`src/rtl/taylor_exp_reconstruct.sv`:
```
// Exponent reconstruction for the exponential unit: scales the Q2.30
// polynomial result p ~ e^r by 2^k with a one-bit-per-cycle shifter,
// rounds half-up on the last bit shifted out, and presents a Q16.16
// result with saturation / underflow flags on a valid/ready handshake.
module taylor_exp_reconstruct #(
    parameter int DW       = 32,
    parameter int FRAC_IN  = 30,
    parameter int FRAC_OUT = 16,
    parameter int KW       = 6
) (
    input  logic          CLK,
    input  logic          rst_n,
    input  logic          in_valid,
    output logic          in_ready,
    input  logic [DW-1:0] p_in,
    input  logic [KW-1:0] k_in,
    output logic [DW-1:0] y_out,
    output logic          out_valid,
    input  logic          out_ready,
    output logic          sat,
    output logic          uflow,
    output logic          busy
);

    // Signed shift amount needs two extra bits so k - (FRAC_IN-FRAC_OUT)
    // cannot wrap for any k.
    localparam int SW = KW + 2;

    typedef enum logic [1:0] {
        IDLE  = 2'd0,
        SHIFT = 2'd1,
        ROUND = 2'd2,
        HOLD  = 2'd3
    } state_t;

    state_t          state_q, state_d;
    logic [DW-1:0]   reg_q, reg_d;      // working shift register
    logic            guard_q, guard_d;  // last bit shifted out on the right
    logic [SW-1:0]   cnt_q, cnt_d;      // remaining shift steps
    logic            right_q, right_d;  // 1: shift right, 0: shift left
    logic            pnz_q, pnz_d;      // the accepted p_in was nonzero
    logic [DW-1:0]   y_q, y_d;
    logic            sat_q, sat_d;
    logic            uflow_q, uflow_d;
    logic            out_valid_q, out_valid_d;
    logic            in_ready_q, in_ready_d;
    logic            busy_q, busy_d;

    logic [SW-1:0]   s;
    logic [SW-1:0]   s_mag;
    logic            s_neg;
    logic            s_zero;
    logic            s_too_small;
    logic [DW:0]     round_sum;

    // Shift amount and its magnitude; anything below -DW shifts every
    // bit (guard included) out, so the result is known to be zero.
    always_comb begin
        s           = {{2{k_in[KW-1]}}, k_in} - SW'(FRAC_IN - FRAC_OUT);
        s_neg       = s[SW-1];
        s_mag       = s_neg ? (~s + 1'b1) : s;
        s_zero      = (s == '0);
        s_too_small = s_neg && (s_mag > SW'(DW));
        round_sum   = {1'b0, reg_q} + {{DW{1'b0}}, guard_q};
    end

    // Next-state and datapath: accept, iterate the shifter, round, hold.
    always_comb begin
        state_d  = state_q;
        reg_d    = reg_q;
        guard_d  = guard_q;
        cnt_d    = cnt_q;
        right_d  = right_q;
        pnz_d    = pnz_q;
        y_d      = y_q;
        sat_d    = sat_q;
        uflow_d  = uflow_q;

        case (state_q)
            IDLE: begin
                if (in_valid) begin
                    reg_d   = p_in;
                    guard_d = 1'b0;
                    cnt_d   = s_mag;
                    right_d = s_neg;
                    pnz_d   = |p_in;
                    sat_d   = 1'b0;
                    uflow_d = 1'b0;
                    if (s_zero) begin
                        state_d = ROUND;
                    end else if (s_too_small) begin
                        reg_d   = '0;
                        uflow_d = |p_in;
                        state_d = ROUND;
                    end else begin
                        state_d = SHIFT;
                    end
                end
            end

            SHIFT: begin
                if (right_q) begin
                    // Only the most recent bit out is kept; no sticky bit.
                    guard_d = reg_q[0];
                    reg_d   = reg_q >> 1;
                    cnt_d   = cnt_q - 1'b1;
                    if (cnt_q == SW'(1)) state_d = ROUND;
                end else if (reg_q[DW-1]) begin
                    // A set MSB would be lost by the next left shift.
                    y_d     = '1;
                    sat_d   = 1'b1;
                    state_d = HOLD;
                end else begin
                    reg_d   = reg_q << 1;
                    cnt_d   = cnt_q - 1'b1;
                    if (cnt_q == SW'(1)) state_d = ROUND;
                end
            end

            ROUND: begin
                if (round_sum[DW]) begin
                    y_d   = '1;
                    sat_d = 1'b1;
                end else begin
                    y_d   = round_sum[DW-1:0];
                end
                uflow_d = pnz_q && (y_d == '0);
                state_d = HOLD;
            end

            HOLD: begin
                if (out_ready) state_d = IDLE;
            end

            default: state_d = IDLE;
        endcase

        // Handshake/status outputs are registered and follow the next state.
        out_valid_d = (state_d == HOLD);
        in_ready_d  = (state_d == IDLE);
        busy_d      = (state_d != IDLE);
    end

    // State and output registers; reset drops any job in flight.
    always_ff @(posedge CLK or negedge rst_n) begin
        if (!rst_n) begin
            state_q     <= IDLE;
            reg_q       <= '0;
            guard_q     <= 1'b0;
            cnt_q       <= '0;
            right_q     <= 1'b0;
            pnz_q       <= 1'b0;
            y_q         <= '0;
            sat_q       <= 1'b0;
            uflow_q     <= 1'b0;
            out_valid_q <= 1'b0;
            in_ready_q  <= 1'b1;
            busy_q      <= 1'b0;
        end else begin
            state_q     <= state_d;
            reg_q       <= reg_d;
            guard_q     <= guard_d;
            cnt_q       <= cnt_d;
            right_q     <= right_d;
            pnz_q       <= pnz_d;
            y_q         <= y_d;
            sat_q       <= sat_d;
            uflow_q     <= uflow_d;
            out_valid_q <= out_valid_d;
            in_ready_q  <= in_ready_d;
            busy_q      <= busy_d;
        end
    end

    assign y_out     = y_q;
    assign sat       = sat_q;
    assign uflow     = uflow_q;
    assign out_valid = out_valid_q;
    assign in_ready  = in_ready_q;
    assign busy      = busy_q;

endmodule

```
`config.mk`:
```
export PLATFORM = asap7
export DESIGN_NAME = taylor_exp_reconstruct
export DESIGN_NICKNAME = d
export VERILOG_FILES = /design/src/rtl/taylor_exp_reconstruct.sv
export SDC_FILE = /design/constraint.sdc
export NUM_CORES = 1
export LEC_CHECK = 0
export BUFFER_PORTS_ARGS = -buffer_cell BUFx2_ASAP7_75t_R
export CORE_ASPECT_RATIO = 1.4
export CORE_MARGIN = 1
export CORE_UTILIZATION = 40
export CORNER = TC
export DETAILED_ROUTE_END_ITERATION = 16
export HOLD_SLACK_MARGIN = 8.0
export PLACE_DENSITY = 0.67
export RECOVER_POWER = 100
export SLEW_MARGIN = 20
export SYNTH_ARGS = -nofsm -noshare
export SYNTH_HDL_FRONTEND = slang
export SYNTH_SLANG_ARGS = --single-unit
```
`constraint.sdc`:
```
# times in ps, capacitances in fF
create_clock -name CLK -period 1080 [get_ports CLK]
set_input_delay 162 -clock CLK [delete_from_list [all_inputs] [get_ports CLK]]
set_output_delay 162 -clock CLK [all_outputs]
set_load 5 [all_outputs]
```
# After elaboration in Yosys (flattened, before gate mapping)
# Cells that the tools add are included.
[op_classes] n_addsub=4 n_lt_le_gt_ge=1 n_eq_ne=11 bitwise_logic=1 reduce_logical=19 n_mux=35
[ops] op="32-bit two-way mux" n=9
[ops] op="32-bit case mux with 2 select lines" n=2
[ops] op="32-bit by 1-bit adder with 33-bit output" n=1
[ops] op="32-bit logical NOT" n=1
[ops] op="8-bit two-way mux" n=4
[ops] op="32-bit OR reduction" n=1
[ops] op="8-bit case mux with 2 select lines" n=1
[ops] op="2-bit two-way mux" n=7
[ops] op="2-bit inequality test, second input constant" n=5
[ops] op="3-bit AND reduction" n=3
[ops] op="8-bit by 1-bit adder with 8-bit output, second input constant" n=1
[ops] op="8-bit by 1-bit == test with 1-bit output, second input constant" n=1
[ops] op="8-bit by 6-bit > comparator with 1-bit output, second input constant" n=1
[ops] op="8-bit logical NOT" n=1
[ops] op="1-bit two-way mux" n=8
[ops] op="8-bit NOT" n=1
[ops] op="2-bit case mux with 4 select lines" n=1
[ops] op="2-bit nonzero test" n=4
[ops] op="8-bit by 1-bit subtractor with 8-bit output, second input constant" n=1
[ops] op="6-bit by 5-bit subtractor with 7-bit output, second input constant" n=1
[ops] op="2-bit == test, second input constant" n=3
[ops] op="2-bit AND reduction" n=3
[ops] op="5-bit AND reduction" n=1
[ops] op="2-bit logical NOT" n=2
[ops] op="other kinds (6)" n=8
[word_totals] out_inout_bits=37 inputBits=42 word_cells=84 register_bits=82

# Logic depth before layout (Yosys ltp)
# Gate-level depths: netlist of the first run.
[logic_depth] word_depth=11 mapped_depth=10 mapped_depth_nobuf=6

# Worst setup path before layout of the first run
# No wires, ideal clock.
[synth_path] path_type="in2reg" startpoint="input port in_valid" endpoint="register reg_q[12]" arrival_ps=366.2 setup_ps=26.4 required_ps=1053.6 path_stages=8 path_slack_ps=687.5 path_buffers=3 path_cell_list="AND3x1 -> BUFx2 -> AO21x1 -> BUFx2 -> BUFx2 -> OA21x2 -> OA211x2 -> AOI21x1"
[synth_between] elab_chain_len=2
[synth_rtl] element="start, declared" line_no="13" text="input logic in_valid,"
[synth_rtl] element="2-bit inequality test (no source line)"
[synth_rtl] element="3-bit AND reduction (no source line)"
[synth_rtl] element="end signal, assigned" line_no="161" text="reg_q <= reg_d;"
[synth_rtl] element="end, declared" line_no="37" text="logic [DW-1:0] reg_q, reg_d;"
# No other way between the ends.
# A chain may end at the register's enable or synchronous reset.

# Worst setup path after layout of the first run
[layout_path] startpoint="register reg_q[0]" endpoint="register uflow_q, in the netlist uflow"
[layout_between] elab_chain_len=6
[layout_rtl] element="32-bit by 1-bit adder with 33-bit output" line_no="64" text="round_sum = {1'b0, reg_q} + {{DW{1'b0}}, guard_q};"
[layout_rtl] element="32-bit two-way mux" line_no="121" text="if (round_sum[DW]) begin"
[layout_rtl] element="32-bit two-way mux" line_no="79" text="case (state_q)"
[layout_rtl] element="32-bit logical NOT" line_no="127" text="uflow_d = pnz_q && (y_d == '0);"
[layout_rtl] element="1-bit logical AND" line_no="127"
[layout_rtl] element="1-bit case mux with 2 select lines" line_no="79"
[layout_rtl] element="end signal, assigned" line_no="168" text="uflow_q <= uflow_d;"
[layout_rtl] element="end, declared" line_no="44" text="logic uflow_q, uflow_d;"
# No other way between the ends. The select of a mux whose other input is x is not followed.

==> results of run 1 <==
[cells in the mapped netlist (all sizes together), types with 2 or more instances]
master	instances
OR3	21
AO21	11
OR4	16
AND4	5
BUF	48
AND5	6
INV	61
OA21	50
NOR3	3
OA31	3
AO221	5
XNOR2	14
AND3	11
OAI22	4
OAI21	10
OR5	9
OR2	20
NAND2	47
AO32	3
AO22	2
AOI21	36
OA222	3
XOR2	2
AOI22	34
OA211	30
DFFASRHQN	82
AO31	4
AND2	14
NOR2	9
[power by group]
group	internal, mW	total [mW]	switching, mW
sequential	0.154	0.221	0.0668
clock	0.0272	0.0585	0.0314
combinational	0.159	0.345	0.186
total	0.340	0.625	0.285
[layout make-up]
cell class              instances  area, µm²
repair buffers                 81      5.919
fillers                      1040      104.7
flip-flops and latches         82      31.08
well taps                     122      3.558
clock buffers                  13      1.545
clock inverters                 3     0.2479
inverters                      61      2.668
tie cells                      82      3.587
multi-input cells             377      42.40
[metal layers]
metal / global-route usage / vias to the layer above / part of all wire
M1: - / 2202 / -
M2: 0.1755 / 3377 / 0.35
M3: 0.1831 / 369 / 0.53
M4: 0.02484 / 52 / 0.090
M5: 0.02218 / 0 / 0.027
M6: 0 / 0 / 0
M7: 0 / - / 0
[cells by family after synthesis]
| family | count (synthesis) | synth area share |
|---|---|---|
| AOI/OAI and AO/OA | 200 | 0.3092 |
| xor gates and xnor gates | 16 | 0.03222 |
| buffers and inverters | 109 | 0.08209 |
| DFF | 82 | 0.3881 |
| other | 1 | 0.0005461 |
| and+or+nand+nor | 161 | 0.1878 |
[path summary, 6_finish.rpt]
check,start,endpoint,cells past startpoint
hold reg to reg,y_out[11],y_out[11],1
min in group asynchronous,rst_n,reg_q[19],1
hold / removal,y_out[11],y_out[11],1
setup reg to reg,reg_q[0],uflow,6
max in group asynchronous,rst_n,in_ready,2
setup / recovery,reg_q[0],uflow,6
[stage by stage]
stage,util,hold WS (ps)
global placement,0.4561,57.36
floorplan,-,55.18
detailed placement,0.4561,57.43
CTS,0.4653,56.64
finish,0.4651,56.20
global route,0.4651,57.45
[critical path: stages (launching register included)]
cell and delay (ps):
DFFASRHQNx1 91, OR5x1 80, OR3x1 97, OR4x1 69, XNOR2x2 38, AND5x1 44, AO31x2 22
[state kept, by name, indices dropped and copies added (netlist names)]
register	cells
in_ready	1
sat	1
right_q	1
guard_q	1
busy	1
cnt_q	8
uflow	1
out_valid	1
y_out	32
pnz_q	1
state_q	2
reg_q	32
==> impl_results.md, run 1 <==
* Ys flop type: DFFASRHQNx1
* First-pass GRT wire length at 2813 µm
* Post-Layout Cell Count at 821
* Final Critical Period at 466.4 ps
* CTS Buf Count at 9
* Vias post-DR at 6,000
* IO Count at 79
* Post-DR wirelength/cell at 2.160 µm
* RSZ-0062 raised after global routing: false
* Status: finished clean
* R2R Setup Slk at 614 ps
* Post-CTS Resized at 0
* Initial Util at 0.4094
* CTS tree: built
* Worst-Skew Late Latency at 66 ps
* WL M2 at 620 µm
* IO Port Bufs at 78
* GR Util All Layers at 0.08360
* Die W at 13.96 µm
* Max Clock Freq at 2.144 GHz
* Fraction of layout cells with a size suffix above 1 at 0.3419
* Final wirelength at 1773 µm
* Die height at 18.74 µm
* Post-DRT Antenna Nets at 0
* Post-synth top area cell: DFFASRHQNx1
* Seq/Total Area, Yosys at 0.3881
* Worst Max-Slew Pin Slew at 274.9 ps
* M4 WL at 159 µm
* Via density per instance at 7.308
* Worst Hold Class: register to register
* Cts hold-fix bufs at 0
* Final nets at 736
* Final Max Slew Viols at 0
* Clock Tree Root: BUFx4
* Final setup viols at 0
* Max VDD drop at 1.463 mV
* Setup Skew at 5.256 ps
* Max-cap violations at 0
* Total gr overflow at 0
* GPL Wtd Cong at 0.5636
* Tot Pwr at 0.6246 mW
* Final worst path period share at 0.4319
* Syn avg cell area at 0.1408 µm²
* Top cell type's share of synthesized area at 0.3881
* Worst-path maximum fanout at 21
* Setup slack after layout at 613.6 ps
* Relative slew margins at 0.1410
* Place WS at 621.8 ps
* Most frequent cells in the layout: DFFASRHQNx1, TIEHIx1, BUFx2
* Synth cell types at 39
* CTS clk-pin slew, worst paths at 26 ps
* Worst EP required at 1127 ps
* CP startpoint kind: register
* CTS Buffer Depth at 2
* Drt pass-1 iters at 5
* YS warnings at 1
* H-tree Lvls at 3
* CORE AREA at 195.7 µm²
* Post-CTS Setup Inserts at 0
* DRC violations left at 0
* Ant. Diodes at 0
* Crit path DAT at 514 ps
* Area delta synth->final at 13.61%
* CTS sink cnt at 82
* Setup Crit Path Kind: register to register
* PwrDens at 6863 nW/µm²
* Cell count after placement at 805
* Flops & latches, synth at 82
* Synth area leaders: DFFASRHQNx1, OA21x2, AOI22x1
* Post-synthesis instance area at 80.10 µm²
* Vias in the first global route at 5,633
* DR iter-0 viols at 135
* HPWL after detailed placement at 1378 µm
* Leak at 57.46 nW
* Die area at 261.6 µm²
* Mapped Cells at 569
* Final instance area at 91.01 µm²
* Floorplan row count at 61
* Setup TNS Final at 0 ps
* Worst Setup End Kind: register
* DP Area at 89.24 µm²
* Largest net degree at the start of global routing at 54
* Routed M3 length at 945 µm
* Async set-reset flop share out of synthesis at 1.000
* Final Hold Fails at 0
Note: power is estimated with default switching activity, not from simulation.
==> run 2: changes to the inputs <==
- clock period: 1080 -> 490 ps (I/O delays scaled with it)
==> impl_results.md, run 2 (synthesized netlist as in run 1, its figures left out) <==
* Multi-input logic area at 42.40 µm²
* CTS tree: built
* Worst Setup End Kind: register
* Commonest non-fill, non-tap cell in the layout: BUFx2
* Final setup viols at 0
* Post-DR wirelength/cell at 2.107 µm
* Clock Tree Root: BUFx4
* Crit path DAT at 485 ps
* GR Util All Layers at 0.08211
* CORE AREA at 195.7 µm²
* Final instance area at 92.09 µm²
* Max-cap violations at 0
* CTS clk-pin slew, worst paths at 27 ps
* Worst Max-Slew Pin Slew at 212.2 ps
* Relative slew margins at 0.3368
* Most frequent cells in the layout: BUFx2, DFFASRHQNx1, TIEHIx1
* Post-route core utilization at 0.4706
* Total gr overflow at 0
* CP most frequent cell: OR5x1
* DR iter-0 viols at 135
* Post-Layout Cell Count at 834
* Floorplan row count at 61
* Initial Util at 0.4094
* CTS sink cnt at 82
* Worst Hold Class: primary input to register
* DP Area at 90.50 µm²
* Ant. Diodes at 0
* H-tree Lvls at 3
* Post-CTS Resized at 0
* Drt pass-1 iters at 4
* Final nets at 749
* CP startpoint kind: register
* Vias in the first global route at 5,659
* RSZ-0062 raised after global routing: false
* Area delta synth->final at 14.96%
* Leak at 58.97 nW
* PwrDens at 15,120 nW/µm²
* Final Critical Period at 442.7 ps
* Status: finished clean
* Max VDD drop at 4.246 mV
* Cts hold-fix bufs at 0
* Setup Skew at 5.090 ps
* Post-CTS Setup Inserts at 0
* Final Hold Fails at 0
* Die W at 13.96 µm
* First-pass GRT wire length at 2791 µm
* Worst-path maximum fanout at 18
* IO Port Bufs at 78
* Crit-path cells: OR5x1 > OR5x1 > OR2x2 > OA211x2 > BUFx2 > AOI22x1
* Max stage delay cell, worst path: DFFASRHQNx1
* Die area at 261.6 µm²
* Largest net degree at the start of global routing at 40
* IO Count at 79
* Setup TNS Final at 0 ps
* Largest stage delay, worst path at 91 ps
* Fillcell total at 1,013
* Vias post-DR at 6,039
* Worst-Skew Late Latency at 66 ps
* Setup Crit Path Kind: register to register
* Setup slack after layout at 47.32 ps
* Via density per instance at 7.241
* DRC violations left at 0
* GPL Wtd Cong at 0.5397
* Worst Path Buf+Inv at 1
* Die height at 18.74 µm
* CTS Buf Count at 9
* Max Clock Freq at 2.259 GHz
* Worst EP required at 532 ps
* Total area of sequential cells at 31.08 µm²
* Fraction of layout cells with a size suffix above 1 at 0.3539
* Cell count after placement at 818
* Cell family with most CP delay: simple AND/OR/NAND/NOR gates
* Final worst path period share at 0.9034
* Post-DRT Antenna Nets at 0
* Final wirelength at 1757 µm
* CTS Buffer Depth at 2
* HPWL after detailed placement at 1390 µm
* Place WS at 74.31 ps
* Final Max Slew Viols at 0
==> run 2: path summary, 6_finish.rpt <==
kind | depth (start not counted) | slack (ps) | from | endpoint
worst max-delay path | 6 | 47 | reg_q[1] | y_out[26]
worst min-delay path | 2 | 31 | p_in[30] | reg_q[30]
worst max register to register | 6 | 47 | reg_q[1] | y_out[26]
worst min register to register | 1 | 56 | y_out[12] | y_out[12]
max in group asynchronous | 2 | 316 | rst_n | uflow
min in group asynchronous | 1 | 33 | rst_n | reg_q[22]
==> run 2: power breakdown <==
part / total, mW / internal, mW / switching [mW]
registers: 0.471 / 0.340 / 0.131
clock network: 0.130 / 0.0614 / 0.0690
logic: 0.791 / 0.360 / 0.431
==> run 2: layer usage <==
| metal | wire length (µm) | track usage | vias to the layer above | share of wire |
|---|---|---|---|---|
| M7 | 0 | 0 | - | 0 |
| M6 | 0 | 0 | 0 | 0 |
| M5 | 42 | 0.01901 | 0 | 0.024 |
| M4 | 145 | 0.01859 | 47 | 0.083 |
| M3 | 936 | 0.1831 | 365 | 0.53 |
| M2 | 632 | 0.1762 | 3399 | 0.36 |
| M1 | - | - | 2228 | - |
==> run 2: layout make-up <==
type / count / area share
Clock buffer: 13 / 0.01710
Clock inverter: 3 / 0.002533
Inverter: 61 / 0.02897
Multi-Input combinational cell: 377 / 0.4604
Sequential cell: 82 / 0.3376
Tap cell: 122 / 0.03863
Tie cell: 82 / 0.03895
Timing Repair Buffer: 94 / 0.07584
==> run 2: metrics by stage <==
step / hold slack [ps] / total power, mW
after detailed placement: 57.46 / 1.269
after global routing: 28.35 / 1.441
after global placement: 57.48 / 1.258
final: 30.61 / 1.392
after CTS: 30.19 / 1.396
after floorplan: 46.83 / 1.162
==> run 3: changes to the inputs <==
- CELL_PAD_IN_SITES_DETAIL_PLACEMENT: unset -> 0
- CELL_PAD_IN_SITES_GLOBAL_PLACEMENT: unset -> 1
- PLACE_DENSITY: 0.67 -> 0.79
==> impl_results.md, run 3 (synthesized netlist as in run 1, its figures left out) <==
* Initial Util at 0.4094
* Drt pass-1 iters at 4
* Leak at 58.53 nW
* Die height at 18.74 µm
* GPL Wtd Cong at 0.5433
* PwrDens at 15,110 nW/µm²
* Total area of sequential cells at 31.08 µm²
* Relative slew margins at 0.3337
* Max VDD drop at 4.169 mV
* R2R Setup Slk at 46 ps
* Largest stage delay, worst path at 90 ps
* Fraction of layout cells with a size suffix above 1 at 0.3512
* H-tree Lvls at 3
* Worst-path maximum fanout at 21
* Cts hold-fix bufs at 0
* Final setup viols at 0
* Final wirelength at 1802 µm
* Final Critical Period at 443.6 ps
* Most frequent cells in the layout: BUFx2, DFFASRHQNx1, TIEHIx1
* IO Port Bufs at 78
* Setup TNS Final at 0 ps
* Floorplan row count at 61
* Die W at 13.96 µm
* Post-DRT Antenna Nets at 0
* Fillcell total at 1,064
* Worst Max-Slew Pin Slew at 213.2 ps
* Max-cap violations at 0
* First-pass GRT wire length at 2863 µm
* Worst Setup End Kind: register
* CTS sink cnt at 82
* Status: finished clean
* CTS Buf Count at 9
* Final Hold Fails at 0
* Crit path DAT at 488 ps
* CP startpoint kind: register
* CTS clk-pin slew, worst paths at 27 ps
* GR Util All Layers at 0.08523
* Multi-input logic area at 42.40 µm²
* Commonest non-fill, non-tap cell in the layout: BUFx2
* CORE AREA at 195.7 µm²
* RSZ-0062 raised after global routing: false
* Setup Crit Path Kind: register to register
* Clock Tree Root: BUFx4
* Final nets at 746
* HPWL after detailed placement at 1434 µm
* Die area at 261.6 µm²
* Setup Skew at 5.333 ps
* Worst-Skew Late Latency at 66 ps
* Area delta synth->final at 14.62%
* Worst Hold Class: primary input to asynchronous set/reset pin
* Final Max Slew Viols at 0
* CTS Buffer Depth at 2
* DR iter-0 viols at 141
* Final worst path period share at 0.9052
* Via density per instance at 7.161
* Largest net degree at the start of global routing at 43
* Post-CTS Setup Inserts at 0
* DRC violations left at 0
* Max stage delay cell, worst path: DFFASRHQNx1
* CP most frequent cell: OR5x1
* Post-CTS Resized at 0
* Post-DR wirelength/cell at 2.168 µm
* Tot Pwr at 1.387 mW
* Crit-path cells: OR5x1 > OR5x1 > OR2x2 > OA211x2 > BUFx2 > AOI22x1
* Ant. Diodes at 0
* Worst EP required at 534 ps
* Vias in the first global route at 5,685
* Max Clock Freq at 2.255 GHz
* CTS tree: built
* IO Count at 79
* Vias post-DR at 5,951
* Total gr overflow at 0
-- run 3: changes by cell type in the layout (fill, tap and decap cells not counted) --
cell / change
BUFx2: +1
BUFx3: -4
-- run 3: per-stage QoR --
step	area [µm²]	setup WS, ps	instances	hold WS [ps]	utilization
after floorplan	83.65	122.1	650	46.83	-
after global placement	90.29	93.47	815	57.15	0.4615
after detailed placement	90.29	86.25	815	57.45	0.4615
after CTS	92.10	81.35	831	26.86	0.4707
after global routing	91.81	36.60	831	25.16	0.4692
final	91.81	46.44	831	23.41	0.4692
-- run 3: path summary, 6_finish.rpt --
| check | from | endpoint | cells past startpoint |
|---|---|---|---|
| worst max-delay path | reg_q[0] | y_out[18] | 6 |
| worst min-delay path | rst_n | y_out[23] | 1 |
| worst max register to register | reg_q[0] | y_out[18] | 6 |
| worst min register to register | y_out[5] | y_out[5] | 1 |
| max in group asynchronous | rst_n | state_q[1] | 2 |
| min in group CLK | p_in[30] | reg_q[30] | 2 |
-- run 3: power breakdown --
group	switching, mW	internal (mW)	leakage, nW
clock	0.0693	0.0615	2.25
sequential	0.139	0.340	15.2
combinational	0.421	0.357	41.1
-- run 3: layout make-up --
| class | count | area share |
|---|---|---|
| clock buffer | 13 | 0.01715 |
| tap | 122 | 0.03875 |
| inverter | 61 | 0.02906 |
| timing repair buffer | 91 | 0.07305 |
| multi-input combinational | 377 | 0.4618 |
| clock inverter | 3 | 0.002541 |
| sequential | 82 | 0.3386 |
| tie | 82 | 0.03907 |
-- run 3: critical path: cells and delay by family, from the launching register on --
kind,cells,cell delay (ps)
and+or+nand+nor,3,174
AOI/OAI and AO/OA,2,82
buffers and inverters,1,67
DFF,1,90
-- run 3: routing by layer --
| layer | up-vias | GRT usage | wire length [µm] |
|---|---|---|---|
| M7 | - | 0 | 0 |
| M5 | 2 | 0.02851 | 71 |
| M4 | 70 | 0.02027 | 142 |
| M3 | 328 | 0.1888 | 975 |
| M6 | 2 | 0 | 0 |
| M1 | 2222 | - | - |
| M2 | 3327 | 0.1755 | 612 |
